===== config.mk =====
export PLATFORM = asap7
export DESIGN_NAME = hazard_ctrl_param
export DESIGN_NICKNAME = d
export VERILOG_FILES = /design/src/rtl/hazard_ctrl_param.sv
export SDC_FILE = /design/constraint.sdc
export NUM_CORES = 1
export LEC_CHECK = 0
export BUFFER_PORTS_ARGS = -buffer_cell BUFx2_ASAP7_75t_R
export CAP_MARGIN = 20
export CORE_UTILIZATION = 30
export CORNER = TC
export CTS_BUF_LIST = BUFx8_ASAP7_75t_R
export DETAILED_ROUTE_END_ITERATION = 7
export SETUP_SLACK_MARGIN = 10.0
export SYNTH_ARGS = -nofsm -noshare
export SYNTH_HDL_FRONTEND = slang
export SYNTH_SLANG_ARGS = --single-unit

===== constraint.sdc =====
# times in ps, capacitances in fF
create_clock -name clk -period 580 [get_ports clk]
set_clock_uncertainty 5 [all_clocks]
set_input_delay 29 -clock clk [delete_from_list [all_inputs] [get_ports clk]]
set_output_delay 29 -clock clk [all_outputs]
set_load 5 [all_outputs]

===== src/rtl/hazard_ctrl_param.sv =====
// Hazard/forwarding controller for the ID/EX/MEM/WB pipeline: operand forwarding selects,
// load-use and early-operand stalls, data-read tracking with timeout, and redirect flush.
module hazard_ctrl_param #(
    parameter int RA_W       = 4,
    parameter int LU_STALL   = 1,
    parameter int FLUSH_CYC  = 1,
    parameter int RD_TIMEOUT = 15,
    parameter int ZERO_REG   = 1
) (
    input  logic            clk,
    input  logic            rst,
    input  logic            id_use1,
    input  logic            id_use2,
    input  logic            id_early,
    input  logic [RA_W-1:0] id_ra1,
    input  logic [RA_W-1:0] id_ra2,
    input  logic            ex_wen,
    input  logic            ex_load,
    input  logic [RA_W-1:0] ex_wa,
    input  logic            mem_wen,
    input  logic [RA_W-1:0] mem_wa,
    input  logic            wb_wen,
    input  logic [RA_W-1:0] wb_wa,
    input  logic            redirect,
    input  logic            inst_ready,
    input  logic            data_read,
    input  logic            data_ready,
    output logic [1:0]      fwd1,
    output logic [1:0]      fwd2,
    output logic            stall_if,
    output logic            stall_id,
    output logic            stall_all,
    output logic            flush,
    output logic            rd_err
);

    localparam int TMO_W = $clog2(RD_TIMEOUT + 1);
    localparam logic [1:0] LU_LOAD    = 2'(LU_STALL - 1);
    localparam logic [1:0] FL_LOAD    = 2'(FLUSH_CYC);
    localparam logic [1:0] FL_LOAD_M1 = 2'(FLUSH_CYC - 1);
    localparam logic [TMO_W-1:0] TMO_LAST = TMO_W'(RD_TIMEOUT - 1);

    typedef enum logic {
        RD_IDLE = 1'b0,
        RD_WAIT = 1'b1
    } rd_state_e;

    function automatic logic match(input logic wen, input logic [RA_W-1:0] a,
                                   input logic [RA_W-1:0] wa);
        return wen && (a == wa) && !((ZERO_REG != 0) && (a == '0));
    endfunction

    rd_state_e        state_q, state_d;
    logic [TMO_W-1:0] tmo_q, tmo_d;
    logic             rd_err_q, rd_err_d;
    logic [1:0]       lu_cnt_q, lu_cnt_d;
    logic [1:0]       fl_cnt_q, fl_cnt_d;

    logic       ex1, mem1, wb1, ex2, mem2, wb2;
    logic       hazard, flush_c, stall_id_c, stall_all_c;
    logic [1:0] fwd1_c, fwd2_c;

    assign ex1  = match(ex_wen,  id_ra1, ex_wa);
    assign mem1 = match(mem_wen, id_ra1, mem_wa);
    assign wb1  = match(wb_wen,  id_ra1, wb_wa);
    assign ex2  = match(ex_wen,  id_ra2, ex_wa);
    assign mem2 = match(mem_wen, id_ra2, mem_wa);
    assign wb2  = match(wb_wen,  id_ra2, wb_wa);

    // NOTE: every variable gets a default first so no path leaves it unassigned (no latch).
    always_comb begin
        fwd1_c = 2'd0;
        fwd2_c = 2'd0;
        if (id_use1) begin
            if (ex1 && !ex_load) fwd1_c = 2'd1;
            else if (mem1)       fwd1_c = 2'd2;
            else if (wb1)        fwd1_c = 2'd3;
        end
        if (id_use2) begin
            if (ex2 && !ex_load) fwd2_c = 2'd1;
            else if (mem2)       fwd2_c = 2'd2;
            else if (wb2)        fwd2_c = 2'd3;
        end
    end

    assign hazard = (ex_load && ((id_use1 && ex1) || (id_use2 && ex2)))
                 || (id_early && id_use2 && ex2);

    assign stall_all_c = !data_ready
                      && ((state_q == RD_WAIT) || ((state_q == RD_IDLE) && data_read));
    assign flush_c     = redirect || (fl_cnt_q != 2'd0);
    assign stall_id_c  = !flush_c && ((lu_cnt_q != 2'd0) || hazard);

    // The load cycle itself counts as the first stall/flush cycle, hence the -1 loads.
    always_comb begin
        lu_cnt_d = lu_cnt_q;
        if (flush_c)                 lu_cnt_d = 2'd0;
        else if (stall_all_c)        lu_cnt_d = lu_cnt_q;
        else if (lu_cnt_q != 2'd0)   lu_cnt_d = lu_cnt_q - 2'd1;
        else if (hazard)             lu_cnt_d = (id_early && ex_load) ? 2'd1 : LU_LOAD;

        fl_cnt_d = fl_cnt_q;
        if (redirect)                               fl_cnt_d = stall_all_c ? FL_LOAD : FL_LOAD_M1;
        else if (!stall_all_c && fl_cnt_q != 2'd0)  fl_cnt_d = fl_cnt_q - 2'd1;
    end

    // tmo_q counts stall cycles already spent on the outstanding read, the issue cycle included.
    always_comb begin
        state_d  = state_q;
        tmo_d    = tmo_q;
        rd_err_d = rd_err_q;
        case (state_q)
            RD_IDLE: begin
                if (data_read && !data_ready) begin
                    if (RD_TIMEOUT == 1) begin
                        rd_err_d = 1'b1;
                    end else begin
                        state_d = RD_WAIT;
                        tmo_d   = TMO_W'(1);
                    end
                end
            end
            RD_WAIT: begin
                if (data_ready) begin
                    state_d = RD_IDLE;
                    tmo_d   = '0;
                end else if (tmo_q == TMO_LAST) begin
                    state_d  = RD_IDLE;
                    tmo_d    = '0;
                    rd_err_d = 1'b1;
                end else begin
                    tmo_d = tmo_q + TMO_W'(1);
                end
            end
            default: state_d = RD_IDLE;
        endcase
    end

    // NOTE: state registers use non-blocking assignments so all flops update from pre-edge values.
    always_ff @(posedge clk or negedge rst) begin
        if (!rst) begin
            state_q  <= RD_IDLE;
            tmo_q    <= '0;
            rd_err_q <= 1'b0;
            lu_cnt_q <= 2'd0;
            fl_cnt_q <= 2'd0;
        end else begin
            state_q  <= state_d;
            tmo_q    <= tmo_d;
            rd_err_q <= rd_err_d;
            lu_cnt_q <= lu_cnt_d;
            fl_cnt_q <= fl_cnt_d;
        end
    end

    // Outputs are forced low combinationally while reset is held, even with live inputs.
    assign fwd1      = rst ? fwd1_c : 2'd0;
    assign fwd2      = rst ? fwd2_c : 2'd0;
    assign stall_id  = rst && stall_id_c;
    assign stall_if  = rst && (stall_id_c || !inst_ready);
    assign stall_all = rst && stall_all_c;
    assign flush     = rst && flush_c;
    assign rd_err    = rst && rd_err_q;

endmodule


* Word level (Yosys, flattened, before mapping)
Index checks and enable logic that the tools add are counted.
** Cells by class
- $add $sub $neg :: 3
- Equal/unequal tests :: 9
- Mux-type cells :: 26
- Bitwise gates (word level) :: 2
- Reduce and logical (&&, ||, !) cells :: 51
** Operators with widths (number)
- 2-to-1 mux 2 bit :: 16
- logical AND 1 bit :: 30
- equality test 4 bit :: 6
- 2-to-1 mux 4 bit :: 3
- zero test 4 bit :: 2
- one-hot mux 4 bit (2 select lines) :: 1
- zero test 1 bit :: 7
- logical OR 1 bit :: 6
- nonzero test 2 bit :: 3
- 2-to-1 mux 1 bit :: 5
- adder 4 x 1 -> 4 bit, second input constant :: 1
- equality test 4 bit, second input constant :: 1
- subtractor 2 x 1 -> 2 bit, second input constant :: 2
- AND reduction 3 bit :: 1
- nonzero test 3 bit :: 1
- != test 2 x 1 -> 1 bit, second input constant :: 1
- != test 2 bit, second input constant :: 1
- NOT 1 bit :: 2
- one-hot mux 1 bit (2 select lines) :: 1
- AND reduction 2 bit :: 1
** Word-level totals
- Flip-flop bits (word level) :: 10
- Input port bits :: 33
- Output and inout port bits :: 9
- Word-level logic and storage cells :: 96

* Depth between registers and ports, before layout
Gate-level depths: netlist (run 1).
- Depth in word-level cells :: 11
- Depth in mapped cells :: 6
- Gate-level depth less buffers :: 6

* Least setup slack after synthesis (run 1)
OpenSTA, ideal clock, no wires.
- Path type :: in2out
- Start point :: input id_ra1[1]
- End point :: output stall_id
- Arrival time :: 217.5 ps
- Data required time :: 546.0 ps
- Slack :: 328.5 ps
- Stages on the path :: 6
- Buffers on the path :: 0
- Path through :: OR4x1 -> OA211x2 -> AND4x2 -> AO32x1 -> OA21x2 -> OA211x2
** On the way
- Cells in the longest elaborated chain, start to end :: 10
- Elaborated cells on any way between the ends :: 12
- Classes of those cells :: 1 x eq/ne; 11 x reduce/logical
** RTL lines
- from (decl) :: line 15 : input logic [RA_W-1:0] id_ra1,
- equality test 4 bit or zero test 4 bit (tied branches) :: line 50 : return wen && (a == wa) && !((ZERO_REG != 0) && (a == '0));
- logical AND 1 bit or zero test 1 bit (tied branches) :: line 50
- logical AND 1 bit (*) :: line 50
- logical AND 1 bit (*) :: line 86 : assign hazard = (ex_load && ((id_use1 && ex1) || (id_use2 && ex2)))
- logical OR 1 bit (*) :: line 86
- logical AND 1 bit (*) :: line 86
- logical OR 1 bit (*) :: line 87 : || (id_early && id_use2 && ex2);
- logical OR 1 bit (*) :: line 92 : assign stall_id_c = !flush_c && ((lu_cnt_q != 2'd0) || hazard);
- logical AND 1 bit (*) :: line 92
- logical AND 1 bit (*) :: line 159 : assign stall_id = rst && stall_id_c;
- to (decl) :: line 31 : output logic stall_id,
Mark *: on every way between the ends. The rest lies on a longest branch, timed or not.

* Final worst setup path (run 1)
- Start point :: input id_ra1[3]
- End point :: output stall_id
The elaborated chain is that of the path after synthesis.

==> results of run 1 <==
[sequential cells by signal (all words and copies together), names as in the netlist]
signal and count:
rd_err_q 1, lu_cnt_q 2, fl_cnt_q 2, state_q 1, tmo_q 4
[stage by stage]
step                       power, W  utilization  area (um2)  std cells  hold WS (ps)
after CTS                 0.0000697        0.431        20.4        227          4.76
after global placement    0.0000446        0.418        19.8        223          32.5
after global routing      0.0000720        0.431        20.4        227          4.63
final                     0.0000695        0.431        20.4        227          4.17
after floorplan           0.0000361            -        15.4        132          2.84
after detailed placement  0.0000450        0.418        19.8        223          33.4
[metal layers]
layer,track usage,vias to the layer above
M7,0,-
M6,0,0
M5,0.0233,0
M4,0.0253,17
M3,0.105,94
M2,0.109,716
M1,-,532
[area by class of cell]
| cell class | instances | area (um2) |
|---|---|---|
| Tie cell | 10 | 0.437 |
| Multi-Input combinational cell | 90 | 10.2 |
| Inverter | 22 | 0.962 |
| Clock buffer | 3 | 0.525 |
| Timing Repair Buffer | 42 | 3.06 |
| Sequential cell | 10 | 3.79 |
| Tap cell | 50 | 1.46 |
| Fill cell | 256 | 27.0 |
[critical path, delay by kind of cell]
| family | cells | cell delay, ps |
|---|---|---|
| AOI/OAI and AO/OA | 4 | 126 |
| and+or+nand+nor | 2 | 62 |
| buffers and inverters | 2 | 52 |
[cells in the final DEF (no fill, tap or decap), types with 5 or more instances in the layout]
| master | count |
|---|---|
| AO21x1 | 5 |
| BUFx2 | 42 |
| NAND2x1 | 9 |
| DFFASRHQNx1 | 10 |
| OA211x2 | 5 |
| TIEHIx1 | 10 |
| XNOR2x2 | 14 |
| AND4x1 | 7 |
| AND3x1 | 10 |
| OA21x2 | 7 |
| INVx1 | 22 |
[cell families after synthesis]
group                     synth area share
buffers and inverters               0.0642
and+or+nand+nor                      0.281
AOI/OAI and AO/OA                    0.238
xor gates and xnor gates             0.161
other                              0.00292
DFF                                  0.253
[timing repair]
action,CTS,global route
setup buffers,0,0
setup endpoints to repair,0,0
hold buffers,1,0
hold endpoints to repair,10,0
[final timing paths]
path                            cells after the start                      end                  from
worst max-delay path                                8                 stall_id             id_ra1[3]
worst min-delay path                                2  lu_cnt_q[0]$_DFFE_PN0P_                   rst
worst max register to register                      5     tmo_q[3]$_DFFE_PN0P_     state_q$_DFF_PN0_
worst min register to register                      1     rd_err_q$_DFFE_PN0P_  rd_err_q$_DFFE_PN0P_
max in group asynchronous                           2     tmo_q[1]$_DFFE_PN0P_                   rst
min in group clk                                    3     rd_err_q$_DFFE_PN0P_            data_ready
[power by group]
group	total, W	leakage, nW	internal, W	switching [W]
clock network	0.0000246	0.716	0.0000175	0.00000710
logic	0.0000265	12.6	0.0000137	0.0000128
registers	0.0000184	1.57	0.0000164	0.00000204
total	0.0000695	14.9	0.0000476	0.0000219
==> run summary, run 1 <==
Worst Setup End Kind = output pin
Asr flop ratio synth = 1.00
Cts repair resizes = 0
Fin. Hold Viols = 0
Period utilization = 0.525
Synth top area cells = DFFASRHQNx1 (25%), XNOR2x2 (15%), INVx1 (6.4%)
TNS Setup = 0 ps
Seq/Total Area, Yosys = 0.253
CP required = 546 ps
Port bufs = 41
Share of cells above drive strength 1 = 0.469
Clk buf depth = 2
Synth top cells by count = INVx1 (22), XNOR2x2 (14), AND3x1 (10), DFFASRHQNx1 (10), NAND2x1 (9)
Max Cap Violations = 0
Top-area cell type share of the netlist area = 0.253
VDD IR max = 0.737 mV
Ordered list of cells on the worst path = BUFx2 > OR4x1 > OA211x2 > AND4x2 > AO32x1 > OA21x2 > OA211x2 > BUFx2
Worst Hold Class = in2async
Drt via density = 5.99
DRT iter0 DRCs = 13
Mean routed wirelength per cell = 1.52 um
# diodes = 0
Most frequent cell after synthesis = INVx1
DR pass1 iterations = 2
M3 WL = 158 um
CTS buffer count = 3
Yosys warning total = 1
Initial Utilization = 0.316
GR Overflow Total = 0
CTS tree = done
Fmax = 3.28 GHz
Crit path time final = 305 ps
Pwr Density = 3400 nW/um2
Max-slew violation count = 0
Vias = 1,359
NumNets Final = 212
Critical-path top delay cell = OR4x1
Top sig layer = M5
Final routed DRC violation total = 0
P_leak = 14.9 nW
Cell area after synthesis = 15.0 um2
Largest net degree at the start of global routing = 18
Vias in the first global route = 1,331
Final worst setup slack = 275 ps
R2r setup slk = 331 ps
Routed Antenna Nets = 0
Num rows = 25
Area grow syn2layout = 36.3%
Routed length on M2 = 123 um
Crit path max fanout = 6
CP arrival = 271 ps
Final Wtd Congestion = 0.515
Slew Limit Headroom = 0.788
Worst-path clk slew = 11 ps
Worst skew pair latency = 42 ps
Pre-CTS setup slack = 278 ps
Clock sinks = 10
Cell variety after synth = 26
Post-synthesis area per instance = 0.122 um2
Global-route usage over all layers = 0.0538
Hpwl dp = 301 um
H-tree depth = 1
Die Footprint = 82.2 um2
RSZ-0062 raised after global routing = no
Number of synthesized register bits = 10
Routed WL = 346 um
Clk Tree Root Cell = BUFx8
M4 routed WL = 48 um
First-pass GRT wire length = 557 um
Die height = 9.07 um
Top Ports = 42
Final setup violation count = 0
Startpoint Class = primary input
Synth area leader = DFFASRHQNx1
Post-Synthesis Cells = 123
Core area = 47.4 um2
Max incr delay on CP = 41 ps
Status = finished clean
Top_reg_cell synth = DFFASRHQNx1
Worst-margin pin slew = 67.7 ps
CP Class = in2out
Die W = 9.07 um
No activity file was read; power rests on OpenSTA's default activity.
==> run 2, diff against run 1 <==
- clock period: 580 -> 290 ps (I/O delays scaled with it)
==> run summary, run 2 (synthesis gave the netlist of run 1 again) <==
Status = finished clean
Hpwl dp = 299 um (-0.66%)
Die height = 9.07 um (unchanged)
# diodes = 0 (unchanged)
RSZ-0062 raised after global routing = no
DRT iter0 DRCs = 12 (-1)
NumNets Final = 215 (+1.4%)
Die W = 9.07 um (unchanged)
CTS tree = done
Fillers = 241 (-5.9%)
Worst Setup End Kind = output pin
Top Registers = tmo_q: 4 flops, fl_cnt_q: 2 flops, lu_cnt_q: 2 flops
CP Class = in2out
Num rows = 25 (unchanged)
Routed Antenna Nets = 0 (unchanged)
Final routed DRC violation total = 0 (unchanged)
Final worst setup slack = 18.7 ps (-257 ps)
TNS Setup = 0 ps (unchanged)
Pwr Density = 6760 nW/um2 (+99%)
Die Footprint = 82.2 um2 (unchanged)
Drt via density = 6.00 (+0.22%)
Switching Share = 0.315 (-0.000708)
CTS buffer count = 3 (unchanged)
Fmax = 3.69 GHz
First-pass GRT wire length = 585 um (+5.0%)
Routed WL = 351 um (+1.4%)
Internal power = 0.0000957 W (+100%)
Clk buf depth = 2 (unchanged)
Global-route usage over all layers = 0.0558 (+0.00194)
Mean routed wirelength per cell = 1.53 um (+0.12%)
Clk Tree Root Cell = BUFx8
Most common cell after layout, fill and taps aside = BUFx2
Psw = 0.0000439 W (+100%)
Commonest cells after routing, fill and taps aside = BUFx2 (43), INVx1 (22), XNOR2x2 (14)
Period utilization = 0.936
Share of cells above drive strength 1 = 0.478 (+0.00885)
Final setup violation count = 0 (unchanged)
Fin. Hold Viols = 0 (unchanged)
Pre-CTS setup slack = 16.4 ps (-262 ps)
CP required = 271 ps (-276 ps)
Largest net degree at the start of global routing = 11 (-7)
Sequential share of power = 0.264 (about the same)
Final Wtd Congestion = 0.511 (-0.68%)
GR Overflow Total = 0 (unchanged)
Max reg flops = 4 (unchanged)
Vias = 1,380 (+1.5%)
Worst-margin pin slew = 52.7 ps (-15.0 ps)
DR pass1 iterations = 2 (unchanged)
Worst-path clk slew = 11 ps (about the same)
Clock sinks = 10 (unchanged)
Core area = 47.4 um2 (unchanged)
Top reg by flops = tmo_q
Max-slew violation count = 0 (unchanged)
Port bufs = 41 (unchanged)
Slew Limit Headroom = 0.835 (+0.0470)
H-tree depth = 1 (unchanged)
Combinational Power Share = 0.386 (+0.005)
Max Cap Violations = 0 (unchanged)
P_leak = 15.2 nW (+2.0%)
Crit path max fanout = 5 (-1)
VDD IR max = 1.32 mV (+79%)
Vias in the first global route = 1,381 (+3.8%)
Startpoint Class = primary input
Worst skew pair latency = 42 ps (about the same)
Clock network power share = 0.350 (-0.004)
Area grow syn2layout = 37.9%
Crit path time final = 271 ps
Worst Hold Class = in2reg
Initial Utilization = 0.316 (unchanged)
CP arrival = 252 ps (-19 ps)
Top Ports = 42 (unchanged)
## run 2: cell types whose count changed in the layout (fill, tap and decap cells not counted), sizes merged
cell and delta:
BUF +3
## run 2: path summary, 6_finish.rpt
kind	from	endpoint	slack (ps)	cells after the start
max in group asynchronous	rst	tmo_q[1]$_DFFE_PN0P_	250	3
max	id_ra1[0]	stall_id	19	8
max reg2reg	state_q$_DFF_PN0_	tmo_q[3]$_DFFE_PN0P_	39	5
min	data_read	state_q$_DFF_PN0_	9	3
min reg2reg	rd_err_q$_DFFE_PN0P_	rd_err_q$_DFFE_PN0P_	54	1
min in group asynchronous	rst	lu_cnt_q[0]$_DFFE_PN0P_	16	3
## run 2: power by group through the flow
stage	Combinational [W]	Sequential [W]	Clock, W
floorplan	0.0000354	0.0000368	0
global placement	0.0000523	0.0000371	0
detailed placement	0.0000530	0.0000373	0
CTS	0.0000539	0.0000368	0.0000497
global route	0.0000563	0.0000373	0.0000515
finish	0.0000540	0.0000369	0.0000488
## run 2: timing repair
action	CTS	global route
hold buffers	3	0
endpoints found under the setup margin	0	1
setup buffers	0	0
gates resized for setup	0	1
endpoints found under the hold margin	11	0
## run 2: cell type report
class | instances | area [um2] | area share
Timing Repair Buffer | 45 | 3.31 | 0.160
Tie cell | 10 | 0.437 | 0.0212
Tap cell | 50 | 1.46 | 0.0705
Multi-Input combinational cell | 90 | 10.2 | 0.493
Sequential cell | 10 | 3.79 | 0.183
Clock buffer | 3 | 0.525 | 0.0254
Inverter | 22 | 0.962 | 0.0465
## run 2: critical path, cell delays in order
cell and delay (ps):
BUFx2 22, OR4x1 42, OA211x2 39, AND4x2 22, AO32x1 33, OA21x2 21
OA211x2 32, BUFx3 24
## run 2: layer usage
layer  track usage  vias to the layer above  part of all wire  wire length, um
M4          0.0269                       17              0.13               45
M7               0                        -                 0                0
M2           0.114                      728              0.36              128
M5          0.0244                        0             0.048               17
M1               -                      538                 -                -
M6               0                        0                 0                0
M3           0.107                       97              0.46              160
## run 2: through the flow
stage / cells / util / hold WS (ps) / area (um2) / total power [W]
after global placement: 224 / 0.420 / 18.0 / 19.9 / 0.0000894
final: 230 / 0.436 / 8.62 / 20.7 / 0.000140
after detailed placement: 224 / 0.420 / 18.7 / 19.9 / 0.0000903
after global routing: 230 / 0.436 / 10.6 / 20.7 / 0.000145
after CTS: 230 / 0.436 / 7.89 / 20.7 / 0.000140
after floorplan: 132 / - / -11.7 / 15.4 / 0.0000722
==> run 3, diff against run 2 <==
- BUFFER_PORTS_ARGS: -buffer_cell BUFx2_ASAP7_75t_R -> -buffer_cell BUFx3_ASAP7_75t_R
- CORE_ASPECT_RATIO: default -> 1.5
- REMOVE_ABC_BUFFERS: default -> 1
==> run summary, run 3 (synthesis gave the netlist of run 1 again) <==
Cell count along the critical path = 8 (unchanged)
Fillers = 272 (+13%)
Most common cell after layout, fill and taps aside = BUFx3
Die height = 10.7 um (+18%)
Max Cap Violations = 0 (unchanged)
Hold_buf cts = 3 (unchanged)
CP required = 271 ps (about the same)
Max reg flops = 4 (unchanged)
Vias = 1,340 (-2.9%)
Clk buf depth = 2 (unchanged)
Core area = 47.9 um2 (+1.1%)
Share of cells above drive strength 1 = 0.478 (unchanged)
Final setup violation count = 0 (unchanged)
VDD IR max = 4.70 mV (+260%)
TNS Setup = 0 ps (unchanged)
Top delay family on crit path = compound AO/OA/AOI/OAI gates
Clk Tree Root Cell = BUFx8
Buffers & Inverters on Critical Path = 2 (unchanged)
Total Power = 0.000156 W (+11%)
Status = finished clean
Clock sinks = 10 (unchanged)
Pre-CTS setup slack = 26.4 ps (+9.99 ps)
H-tree depth = 1 (unchanged)
Commonest cells after routing, fill and taps aside = BUFx3 (41), INVx1 (22), XNOR2x2 (14)
CP arrival = 246 ps (-6 ps)
Area grow syn2layout = 44.7%
Top Ports = 42 (unchanged)
Worst r2r dst = tmo_q[3]$_DFFE_PN0P_
Cells on worst reg2reg path = 5 (unchanged)
Crit path time final = 265 ps (-6.28 ps)
Num rows = 31 (+24%)
Cts repair resizes = 0 (unchanged)
Fin. Hold Viols = 0 (unchanged)
Mean routed wirelength per cell = 1.46 um (-4.4%)
GR Overflow Total = 0 (unchanged)
R2r setup slk = 41 ps (+3 ps)
Vias in the first global route = 1,343 (-2.8%)
Fmax = 3.77 GHz (+2.4%)
Worst-margin pin slew = 51.5 ps (-1.15 ps)
# diodes = 0 (unchanged)
First-pass GRT wire length = 577 um (-1.4%)
Global-route usage over all layers = 0.0547 (-0.00107)
CTS tree = done
Worst r2r src = state_q$_DFF_PN0_
Top reg by flops = tmo_q
Top Registers = tmo_q: 4 flops, fl_cnt_q: 2 flops, lu_cnt_q: 2 flops
Final routed DRC violation total = 0 (unchanged)
Startpoint Class = primary input
Worst Hold Class = in2reg
Port bufs = 41 (unchanged)
Routed Antenna Nets = 0 (unchanged)
Initial Utilization = 0.313 (-0.00347)
CP Capture Point = stall_id
Fin area = 21.7 um2 (+4.9%)
Drt via density = 5.54 (-7.7%)
Final Wtd Congestion = 0.487 (-4.7%)
Routed WL = 353 um (+0.57%)
Worst Setup End Kind = output pin
Setup bufs post-CTS = 0 (unchanged)
CP startpoint = id_ra1[3]
Period utilization = 0.914 (-0.0217)
Crit path max fanout = 6 (+1)
Worst skew pair latency = 43 ps (about the same)
DRT iter0 DRCs = 10 (-2)
Max-slew violation count = 0 (unchanged)
Largest net degree at the start of global routing = 11 (unchanged)
Worst-path clk slew = 11 ps (about the same)
Die W = 7.77 um (-14%)
Final worst setup slack = 24.9 ps (+6.28 ps)
CTS buffer count = 3 (unchanged)
P_leak = 16.9 nW (+11%)
Slew Limit Headroom = 0.839 (+0.00361)
NumNets Final = 214 (-0.47%)
Pwr Density = 7170 nW/um2 (+6.1%)
DR pass1 iterations = 2 (unchanged)
Max incr delay on CP = 39 ps (-3 ps)
RSZ-0062 raised after global routing = no
Ordered list of cells on the worst path = BUFx3 > OR4x1 > OA211x2 > AND4x2 > AO32x1 > OA21x2 > OA211x2 > BUFx3
Area post-placement = 20.8 um2 (+4.3%)
Die Footprint = 82.8 um2 (+0.71%)
Critical-path top delay cell = OR4x1
CP Class = in2out
Hpwl dp = 305 um (+2.0%)
## run 3: how the worst min path moves through the flow
stage	from	end	slack (ps)	cells after the start
3_3_place_gp	rst	lu_cnt_q[0]$_DFFE_PN0P_	12	1
4_1_cts	data_read	state_q$_DFF_PN0_	5	3
5_1_grt	data_read	state_q$_DFF_PN0_	5	3
3_5_place_dp	rst	fl_cnt_q[1]$_DFFE_PN0P_	12	1
6_report	data_read	state_q$_DFF_PN0_	5	3
2_1_floorplan	rst	fl_cnt_q[0]$_DFFE_PN0P_	-12	0
## run 3: final cells by class
cell class	instances	area (um2)	area share
well taps	62	1.81	0.0833
repair buffers	44	3.81	0.175
clock buffers	4	0.700	0.0323
tie cells	10	0.437	0.0202
multi-input cells	90	10.2	0.470
inverters	22	0.962	0.0444
flip-flops and latches	10	3.79	0.175
## run 3: worst reg2reg max path, stage by stage, from the launching register on
cell         delay [ps]
DFFASRHQNx1          74
OA21x2               32
OR3x1                38
OR2x2                30
XOR2x2               34
AND2x2               19
## run 3: report_power, final
part / leakage (nW) / switching, W / internal (W)
clock: 0.955 / 0.0000158 / 0.0000464
combinational: 14.4 / 0.0000255 / 0.0000310
sequential: 1.57 / 0.00000414 / 0.0000327
## run 3: layer usage
metal / vias to the layer above / global-route usage / routed length (um)
M1: 537 / - / -
M2: 719 / 0.100 / 120
M3: 68 / 0.117 / 180
M4: 16 / 0.0240 / 37
M5: 0 / 0.0242 / 14
M6: 0 / 0 / 0
M7: - / 0 / 0
## run 3: stage by stage
stage                     hold slack [ps]  cells  utilization
after floorplan                     -11.7    132            -
after global placement               11.6    235        0.434
after detailed placement             11.8    235        0.434
after CTS                            4.52    242        0.453
after global routing                 4.91    242        0.453
final                                4.82    242        0.453
